$ cat src/rtl/isp_uart_pkg.sv
// Shared constants and state encodings for the ISP command receiver.
// Used by the 8N1 receiver and the frame parser.
package isp_uart_pkg;

  localparam logic [7:0] SYNC_BYTE = 8'hA5;
  localparam int CLKS_PER_BIT_DEF = 434;

  typedef enum logic [1:0] {
    RX_IDLE,
    RX_START,
    RX_DATA,
    RX_STOP
  } rx_state_e;

  typedef enum logic [1:0] {
    P_SYNC,
    P_CMD,
    P_ARG,
    P_CHK
  } p_state_e;

endpackage

$ cat src/rtl/uart_rx_8n1.sv
// 8N1 UART receiver: 2-FF synchronizer, mid-bit sampling,
// one-cycle byte strobe and frame-error pulse.
module uart_rx_8n1
  import isp_uart_pkg::*;
#(
  parameter int CLKS_PER_BIT = CLKS_PER_BIT_DEF
) (
  input  logic       clk,
  input  logic       reset,
  input  logic       i_rx,
  output logic       o_byte_vld,
  output logic [7:0] o_byte,
  output logic       o_frame_err,
  output logic       o_busy
);

  localparam int CW = $clog2(CLKS_PER_BIT);
  localparam logic [CW-1:0] LAST = CW'(CLKS_PER_BIT - 1);
  localparam logic [CW-1:0] HALF = CW'(CLKS_PER_BIT / 2 - 1);

  logic      sync1_q, sync2_q, prev_q;
  rx_state_e state_q, state_d;
  logic [CW-1:0] cnt_q, cnt_d;
  logic [2:0] bit_q, bit_d;
  logic [7:0] sh_q, sh_d;
  logic       err_q, err_d;
  logic       rx_s, fall;

  assign rx_s = sync2_q;
  assign fall = prev_q & ~rx_s;

  always_ff @(posedge clk) begin
    if (reset) begin
      sync1_q <= 1'b1;
      sync2_q <= 1'b1;
      prev_q  <= 1'b1;
      state_q <= RX_IDLE;
      cnt_q   <= '0;
      bit_q   <= '0;
      sh_q    <= '0;
      err_q   <= 1'b0;
    end else begin
      sync1_q <= i_rx;
      sync2_q <= sync1_q;
      prev_q  <= sync2_q;
      state_q <= state_d;
      cnt_q   <= cnt_d;
      bit_q   <= bit_d;
      sh_q    <= sh_d;
      err_q   <= err_d;
    end
  end

  always_comb begin
    state_d     = state_q;
    cnt_d       = cnt_q;
    bit_d       = bit_q;
    sh_d        = sh_q;
    err_d       = err_q;
    o_byte_vld  = 1'b0;
    o_frame_err = 1'b0;
    unique case (state_q)
      RX_IDLE: begin
        cnt_d = '0;
        if (fall) state_d = RX_START;
      end
      RX_START: begin
        if (cnt_q == HALF) begin
          cnt_d   = '0;
          bit_d   = '0;
          // line back high at mid start bit: treat as a glitch
          state_d = rx_s ? RX_IDLE : RX_DATA;
        end else begin
          cnt_d = cnt_q + CW'(1);
        end
      end
      RX_DATA: begin
        if (cnt_q == LAST) begin
          cnt_d = '0;
          sh_d  = {rx_s, sh_q[7:1]};
          bit_d = bit_q + 3'd1;
          if (bit_q == 3'd7) state_d = RX_STOP;
        end else begin
          cnt_d = cnt_q + CW'(1);
        end
      end
      RX_STOP: begin
        if (err_q) begin
          if (rx_s) begin
            err_d   = 1'b0;
            state_d = RX_IDLE;
          end
        end else if (cnt_q == LAST) begin
          cnt_d = '0;
          if (rx_s) begin
            o_byte_vld = 1'b1;
            state_d    = RX_IDLE;
          end else begin
            o_frame_err = 1'b1;
            err_d       = 1'b1;
          end
        end else begin
          cnt_d = cnt_q + CW'(1);
        end
      end
    endcase
  end

  assign o_byte = sh_q;
  assign o_busy = (state_q != RX_IDLE);

endmodule

$ cat src/rtl/isp_cmd_rx.sv
// ISP command receiver: parses A5/CMD/ARG/CHK frames from the UART
// and presents the command on a valid/ready output.
module isp_cmd_rx
  import isp_uart_pkg::*;
#(
  parameter int CLKS_PER_BIT = CLKS_PER_BIT_DEF,
  parameter int TIMEOUT_BITS = 20
) (
  input  logic       clk,
  input  logic       reset,
  input  logic       i_rx,
  output logic       o_cmd_valid,
  input  logic       i_cmd_ready,
  output logic [7:0] o_cmd,
  output logic [7:0] o_arg,
  output logic       o_frame_err,
  output logic       o_chk_err,
  output logic       o_overrun,
  output logic       o_busy
);

  localparam int TO_CYC = TIMEOUT_BITS * CLKS_PER_BIT;
  localparam int TW = $clog2(TO_CYC + 1);
  localparam logic [TW-1:0] TO_LAST = TW'(TO_CYC - 1);

  logic       byte_vld, frame_err, rx_busy, good;
  logic [7:0] rx_byte;

  p_state_e   p_q, p_d;
  logic [7:0] cmd_buf_q, cmd_buf_d, arg_buf_q, arg_buf_d;
  logic [7:0] cmd_q, cmd_d, arg_q, arg_d;
  logic [TW-1:0] to_q, to_d;
  logic       valid_q, valid_d;
  logic       chk_err_q, chk_err_d;
  logic       ovr_q, ovr_d;

  uart_rx_8n1 #(
    .CLKS_PER_BIT(CLKS_PER_BIT)
  ) u_rx (
    .clk        (clk),
    .reset      (reset),
    .i_rx       (i_rx),
    .o_byte_vld (byte_vld),
    .o_byte     (rx_byte),
    .o_frame_err(frame_err),
    .o_busy     (rx_busy)
  );

  always_ff @(posedge clk) begin
    if (reset) begin
      p_q       <= P_SYNC;
      cmd_buf_q <= '0;
      arg_buf_q <= '0;
      cmd_q     <= '0;
      arg_q     <= '0;
      to_q      <= '0;
      valid_q   <= 1'b0;
      chk_err_q <= 1'b0;
      ovr_q     <= 1'b0;
    end else begin
      p_q       <= p_d;
      cmd_buf_q <= cmd_buf_d;
      arg_buf_q <= arg_buf_d;
      cmd_q     <= cmd_d;
      arg_q     <= arg_d;
      to_q      <= to_d;
      valid_q   <= valid_d;
      chk_err_q <= chk_err_d;
      ovr_q     <= ovr_d;
    end
  end

  always_comb begin
    p_d       = p_q;
    cmd_buf_d = cmd_buf_q;
    arg_buf_d = arg_buf_q;
    cmd_d     = cmd_q;
    arg_d     = arg_q;
    valid_d   = valid_q;
    chk_err_d = 1'b0;
    ovr_d     = 1'b0;
    good      = 1'b0;

    if (p_q == P_SYNC || byte_vld) to_d = '0;
    else                           to_d = to_q + TW'(1);

    unique case (p_q)
      P_SYNC: if (byte_vld && rx_byte == SYNC_BYTE) p_d = P_CMD;
      P_CMD: if (byte_vld) begin
        cmd_buf_d = rx_byte;
        p_d       = P_ARG;
      end
      P_ARG: if (byte_vld) begin
        arg_buf_d = rx_byte;
        p_d       = P_CHK;
      end
      P_CHK: if (byte_vld) begin
        p_d = P_SYNC;
        if (rx_byte == (cmd_buf_q ^ arg_buf_q)) good = 1'b1;
        else                                    chk_err_d = 1'b1;
      end
    endcase

    // abandon a partial frame on a line error or inter-byte timeout
    if (p_q != P_SYNC &&
        (frame_err || (!byte_vld && to_q == TO_LAST)))
      p_d = P_SYNC;

    if (valid_q && i_cmd_ready) valid_d = 1'b0;
    if (good) begin
      if (!valid_q || i_cmd_ready) begin
        cmd_d   = cmd_buf_q;
        arg_d   = arg_buf_q;
        valid_d = 1'b1;
      end else begin
        ovr_d = 1'b1;
      end
    end
  end

  assign o_cmd_valid = valid_q;
  assign o_cmd       = cmd_q;
  assign o_arg       = arg_q;
  assign o_frame_err = frame_err;
  assign o_chk_err   = chk_err_q;
  assign o_overrun   = ovr_q;
  assign o_busy      = rx_busy | (p_q != P_SYNC);

endmodule

$ cat config.mk
export PLATFORM = ihp-sg13g2
export DESIGN_NAME = isp_cmd_rx
export DESIGN_NICKNAME = d
export VERILOG_FILES = /design/src/rtl/isp_uart_pkg.sv /design/src/rtl/uart_rx_8n1.sv /design/src/rtl/isp_cmd_rx.sv
export SDC_FILE = /design/constraint.sdc
export NUM_CORES = 1
export LEC_CHECK = 0
export ABC_CLOCK_PERIOD_IN_PS = 4000
export BUFFER_PORTS_ARGS = -buffer_cell sg13g2_buf_2
export CAP_MARGIN = 20
export CORE_UTILIZATION = 35
export CTS_CLUSTER_DIAMETER = 120
export CTS_CLUSTER_SIZE = 7
export DETAILED_ROUTE_END_ITERATION = 16
export SYNTH_ARGS = -nofsm -noshare
export SYNTH_HDL_FRONTEND = slang
export SYNTH_SLANG_ARGS = --single-unit
$ cat constraint.sdc
create_clock -name clk -period 4 [get_ports clk]
set_clock_uncertainty 0.2 [all_clocks]
set_input_delay 0.2 -clock clk [delete_from_list [all_inputs] [get_ports clk]]
set_output_delay 0.2 -clock clk [all_outputs]
set_load 0.01 [all_outputs]
==> run_results.csv, run 1 <==
group,metric,value,unit
timing,setup_viol,0,
hold_path,hold_path_class,"reg -> reg",
hold_path,min_from,"to_q[0]",
global_routing,grt_pass1_vias,2978,
routing,drc,0,
die,die_area,0.0310,mm2
clock_network,cts_buffers,17,
clock_network,clk_pin_slew_worst_paths,0.03,ns
clock_network,insertion_delay,0.29,ns
cells_and_area,area_delta_synth_final,22.2,%
setup_path,cpLargestDelayFamily,"simple AND/OR/NAND/NOR gates",
die,rows,36,
routing,ant_nets,0,
setup_path,cp_common_cell,"nand4_1",
clock_network,clock-sinks,77,
setup_path,path_class,"reg -> reg",
setup_path,worstPathArrival,1.99,ns
placed_design,port_buffers,24,
routing,drtPass1Iterations,4,
timing,drv_fanout,1,
logic_synthesis,yosysSeqAreaShare,54.2,%
clock_network,cts_buffer_depth,2,
routing,drt_iter0_drc,125,
timing,fin_tns_setup,0,ns
logic_synthesis,synth_cell_types,35,
power,p_comb_share,2.2,%
setup_path,r2r_slack,1.99,ns
routing,drt-total-wl,10.5,mm
power,pwr-share-clk,43.8,%
power,seq_power_share,54.1,%
setup_path,critPathBufInv,1,
logic_synthesis,synth_area,0.00696,mm2
routing,wl_per_cell,20.3,um
timing,relSlewSlack,80.5,%
clock_network,cts_setup_buffers,0,
hold_path,hold_end,"to_q[0]",
logic_synthesis,ys_ff_latch,77,
power,p_int,1660,uW
cells_and_area,drive_gt1_share,10.4,%
placed_design,pre_cts_slack,1.98,ns
clock_network,cts_tree,"done",
die,start_util,36.4,%
power,netSwitchingFraction,14.4,%
timing,post-route-period-util,50.2,%
setup_path,r2r-end,"o_cmd[4]",
setup_path,cp-end-kind,"register",
setup_path,start_kind,"register",
timing,slew_violations,0,
logic_synthesis,synthCells,394,
die,ios,25,
setup_path,timing.rr.start,"u_rx.cnt_q[0]",
logic_synthesis,yosysWarnings,1,
placed_design,place_congestion,0.441,
die,die_w,176,um
job,drv_cap,0,
setup_path,worstPathMaxFanout,8,
setup_path,worstRegToRegCells,7,
global_routing,grt_max_degree,17,
timing,fin_crit,2.01,ns
logic_synthesis,synth_flop_cell,"dfrbpq_1",
run_status,outcome,"finished with violations",
global_routing,grt_overflow,0,
routing,vias,2784,
cells_and_area,n_antenna_cell,0,
run_status,violations,"fanout limit",
setup_path,cp_cell_sequence,"and2_2, nand4_1, nor4_2, nand4_1, buf_1, mux2_1, and2_1",
power,leakage,0.705,uW
routing,via_per_inst,5.37,
power,pwr_density_cell,228,mW/mm2
die,core_area,0.0191,mm2
logic_synthesis,avgSynthCellArea,17.7,um2
cells_and_area,layout.nets,521,
hold_path,whs_path_depth,1,
setup_path,crit_cells,7,
clock_network,cts_root_buf,"buf_8",
timing,rsz0062_at_grt,"false",
placed_design,dp_hpwl,7.98,mm
die,die_h,176,um
power,p_sw,280,uW
global_routing,grt_antenna_before_repair,0,
die,taps,0,
timing,fin_ws,1.99,ns
timing,hold_viol_final,0,
global_routing,grt_use_total,5.03,%
setup_path,max_stage_delay,0.29,ns
global_routing,grt_pass1_wl,17.6,mm
power,ir_drop,0.00314,V
cells_and_area,fillers,1152,
timing,fmax,0.498,GHz
clock_network,htreeDepth,4,
setup_path,cp_slowest_cell,"nand4_1",
cells_and_area,final_core_util,44.4,%
timing,worst_slew_pin_slew,0.490,ns
setup_path,cp.required,3.98,ns
==> cells in the mapped netlist (10+ instances only) <==
library cell  instances  area (um2)
and2_1               20         181
xor2_1               11         160
nand3_1              10        90.7
dfrbpq_1             77        3770
nor2_1               29         210
mux2_1               11         200
xnor2_1              28         406
a21oi_1              37         336
nand2_1              61         443
buf_1                15         109
nand2b_1             12         109
inv_1                12        65.3
==> power by group through the flow <==
stage	registers, uW	logic, uW	clock network (uW)
final	1050	41.8	848
after detailed placement	1060	38.6	0
after floorplan	1060	30.2	0
after global placement	1060	38.4	0
after CTS	1050	40.7	864
after global routing	1050	47.8	898
==> routing by layer <==
metal   vias to the layer above  global-route usage (%)  routed length (um)
Metal4                        0                       0                  80
Metal3                       21                    7.78                4460
Metal1                     1551                       -                   -
Metal2                     1212                    12.9                5970
Metal5                        -                       0                   0
==> worst register-to-register path, delay by kind of cell, from the launching register on <==
kind	cells	stage delay [ns]
buffers and inverters	1	0.25
DFF	1	0.25
muxes	1	0.18
and+or+nand+nor	5	1.03
==> worst max path at each step <==
| stage | start | to |
|---|---|---|
| 2_1_floorplan | u_rx.cnt_q[0] | o_arg[4] |
| 3_3_place_gp | u_rx.cnt_q[0] | o_cmd[6] |
| 3_5_place_dp | u_rx.cnt_q[0] | o_cmd[4] |
| 4_1_cts | u_rx.cnt_q[0] | o_cmd[4] |
| 5_1_grt | u_rx.cnt_q[0] | o_cmd[4] |
| 6_report | u_rx.cnt_q[0] | o_cmd[4] |
==> flip-flops by register name, indices dropped and copies added (netlist names), 2 cells and up <==
signal and count:
u_rx.o_byte 8, arg_buf_q 8, to_q 14, o_arg 8, p_q 2, u_rx.cnt_q 9, cmd_buf_q 8, u_rx.state_q 2
u_rx.bit_q 3, o_cmd 8
==> what timing repair did <==
action,in CTS,in global routing
endpoints found under the hold margin,4,0
hold buffers,3,0
resized for setup,0,0
==> per-stage QoR <==
stage               instance area (um2)  instances  power, uW  hold slack [ns]
floorplan                          7510        470       1090           0.0557
global placement                   7690        495       1100           0.0657
detailed placement                 7690        495       1100           0.0732
CTS                                8510        518       1950           0.0827
global route                       8510        518       1990           0.0941
finish                             8510        518       1940           0.0782
==> logic make-up (layout without fill, tap and decap cells) <==
kind of cell	Yosys count	in the layout	synth area share, %
compound gates	46	46	6.20
xor+xnor	39	39	8.13
buf+inv	29	77	3.36
flops	77	77	54.2
mux	17	17	4.59
other cells	1	77	0.104
simple gates	185	185	23.4
==> area by class of cell <==
class	instances	area (um2)	area share [%]
Clock buffer	17	749	8.81
Clock inverter	3	16.3	0.192
Inverter	12	65.3	0.768
Multi-Input combinational cell	287	2950	34.6
Sequential cell	77	3770	44.3
Tie cell	77	559	6.57
Timing Repair Buffer	45	397	4.67
==> cells in the final DEF (no fill, tap or decap), drive strengths merged, types with 4 or more instances in the layout <==
cell type  Yosys  final
dfrbpq        77     77
tiehi          1     77
nand2         61     61
buf           17     59
a21oi         37     37
nor2          30     30
xnor2         28     28
and2          21     21
mux2          17     17
inv           12     15
nand2b        12     12
xor2          11     11
nor3          11     11
nand3         10     10
nor4          10     10
nand4          8      8
nor2b          7      7
o21ai          5      5
nand3b         4      4
Note: power is estimated with default switching activity, not from simulation.
==> run 2: changes to the inputs <==
- ABC_AREA: default -> 1
- ABC_CLOCK_PERIOD_IN_PS: 4000 -> 2000
- clock period: 4 -> 2 ns (I/O delays scaled with it)
==> run 2 against run 1 <==
  * The flow still finishes with violations (fanout limit)
  * Setup slack lost 1.8 ns
  * Global-route usage grew 0.18 points
  * Core utilization shrank 0.41 points
  * Hold slack lost 0.013 ns
  * Design area grew 2.2%
  * Power grew 110%
  * Clock power grew 100%
  * Count of clock-buffer cells in the layout is the same
  * Register-to-register slack lost 1.8 ns
  * Cell count grew 14%
  * Non-clock buffer count grew 6
  * Critical path type unchanged
  * Largest cell class unchanged
  * Largest power group unchanged
==> run_results.csv, run 2 <==
group,metric,value,unit
global_routing,grt_pass1_vias,3168,
die,die_w,177,um
die,start_util,35.6,%
cells_and_area,final_core_util,44.0,%
clock_network,insertion_delay,0.30,ns
clock_network,cts_buffer_depth,2,
logic_synthesis,synthCells,458,
logic_synthesis,yosysTopAreaCellShare,53.6,%
global_routing,grt_overflow,0,
die,die_area,0.0312,mm2
placed_design,port_buffers,24,
global_routing,grt_pass1_wl,18.8,mm
placed_design,placed_cell_area,0.00783,mm2
cells_and_area,reg_top3,"to_q: 14 flops, u_rx.cnt_q: 9 flops",
routing,ant_nets,0,
cells_and_area,drive_gt1_share,10.8,%
setup_path,crit_cells,11,
job,drv_cap,0,
logic_synthesis,synth_common_cells,"77 x dfrbpq_1, 63 x nand2_1, 56 x inv_1, 47 x nor2_1, 38 x a21oi_1",
power,pwr_density_cell,470,mW/mm2
setup_path,path_class,"reg -> reg",
clock_network,clk_pin_slew_worst_paths,0.03,ns
logic_synthesis,ys_ff_latch,77,
setup_path,start_kind,"register",
setup_path,cpLargestDelayFamily,"simple AND/OR/NAND/NOR gates",
timing,worst_slew_pin_slew,0.267,ns
routing,drt_iter0_drc,144,
routing,via_per_inst,5.25,
clock_network,clock-sinks,77,
logic_synthesis,synth_area,0.00703,mm2
timing,setup_viol,0,
clock_network,cts_root_buf,"buf_8",
setup_path,cp.required,1.98,ns
power,ir_drop,0.00993,V
timing,slew_violations,0,
setup_path,worstRegToRegCells,11,
die,ios,25,
setup_path,cp_cell_sequence,"nand2_2, inv_2, nand3_1, nor2_2, nand2_2, inv_2, nand2_1, nor2b_2, nand3_1, a21oi_1, dlygate4sd3_1",
cells_and_area,largest_reg_flops,14,
routing,vias,3102,
logic_synthesis,synth_area_leaders,"dfrbpq_1 54%, nand2_1 6.5%, a21oi_1 4.9%",
logic_synthesis,synth_most_common_cell,"dfrbpq_1",
placed_design,place_inst,564,
logic_synthesis,synth.largest_area_cell,"dfrbpq_1",
cells_and_area,final_cell_mix,"77 x dfrbpq_1, 77 x tiehi, 63 x nand2_1",
logic_synthesis,synth_flop_cell,"dfrbpq_1",
logic_synthesis,synth_cell_types,27,
placed_design,place_congestion,0.442,
setup_path,cp-end-kind,"register",
timing,drv_fanout,1,
clock_network,cts_tree,"done",
global_routing,grt_use_total,5.21,%
cells_and_area,design_area,0.00869,mm2
die,rows,37,
die,taps,0,
setup_path,worstPathArrival,1.83,ns
clock_network,cts_buffers,17,
logic_synthesis,yosysWarnings,1,
run_status,outcome,"finished with violations",
die,die_h,177,um
timing,hold_viol_final,0,
cells_and_area,area_delta_synth_final,23.5,%
timing,fin_tns_setup,0,ns
routing,drtPass1Iterations,4,
cells_and_area,stdcell_count,591,
logic_synthesis,avgSynthCellArea,15.4,um2
global_routing,grt_max_degree,17,
setup_path,cp_slowest_cell,"dlygate4sd3_1",
timing,relSlewSlack,89.3,%
timing,fin_crit,1.85,ns
routing,drt-total-wl,11.2,mm
hold_path,whs_path_depth,1,
global_routing,grt_antenna_before_repair,0,
routing,wl_per_cell,18.9,um
routing,drc,0,
hold_path,hold_path_class,"reg -> reg",
timing,fin_ws,0.149,ns
timing,fmax,0.540,GHz
cells_and_area,n_antenna_cell,0,
setup_path,critPathBufInv,3,
cells_and_area,layout.nets,594,
run_status,violations,"fanout limit",
die,core_area,0.0197,mm2
logic_synthesis,yosysSeqAreaShare,53.6,%
power,leakage,0.731,uW
timing,post-route-period-util,92.6,%
cells_and_area,regMostFlops,"to_q",
setup_path,max_stage_delay,0.38,ns
placed_design,pre_cts_slack,0.282,ns
placed_design,dp_hpwl,8.56,mm
setup_path,worstPathMaxFanout,4,
clock_network,htreeDepth,4,
run 2: where the power goes:
part	internal (uW)	switching [uW]
clock	1200	497
combinational	81.0	163
sequential	2120	22.0
run 2: metrics by stage:
stage	total power [uW]	hold slack (ns)
floorplan	2330	-0.00325
global placement	2390	0.0563
detailed placement	2400	0.0616
CTS	4120	0.0706
global route	4220	0.0887
finish	4090	0.0648
run 2: layout make-up:
cell class                      instances  area, um2
Clock buffer                           17        749
Clock inverter                          3       16.3
Fill cell                            1204      11000
Inverter                               59        327
Multi-Input combinational cell        307       2820
Sequential cell                        77       3770
Tie cell                               77        559
Timing Repair Buffer                   51        452
run 2: path summary, 6_finish.rpt:
path,endpoint,startpoint,slack (ns)
worst min-delay path,to_q[0],to_q[0],0.06
worst min register to register,to_q[0],to_q[0],0.06
worst max-delay path,o_cmd_valid,u_rx.cnt_q[5],0.15
worst max register to register,o_cmd_valid,u_rx.cnt_q[5],0.15
run 2: cell families after synthesis:
kind of cell | synth area share, %
buffers and inverters | 6.35
xor gates and xnor gates | 3.51
and+or+nand+nor | 27.8
AOI/OAI and AO/OA | 8.61
DFF | 53.6
other | 0.103
run 2: repair_timing:
item,4_1_cts,5_1_grt
hold endpoints to repair,24,0
endpoints found under the setup margin,0,1
setup buffers,0,3
hold buffers,4,0
resized for setup,0,2
run 2: metal layers:
metal   vias to the layer above  wire length, um  track usage, %
Metal1                     1724                -               -
Metal2                     1341             6390            13.6
Metal3                       35             4640            7.83
Metal4                        2              150          0.0869
Metal5                        -               19               0
run 2: worst reg2reg max path, delay by kind of cell, from the launching register on:
family | cells | stage delay, ns
buffers and inverters | 3 | 0.49
AND/OR/NAND/NOR | 7 | 0.75
flip-flops | 1 | 0.21
AO/OA/AOI/OAI | 1 | 0.09
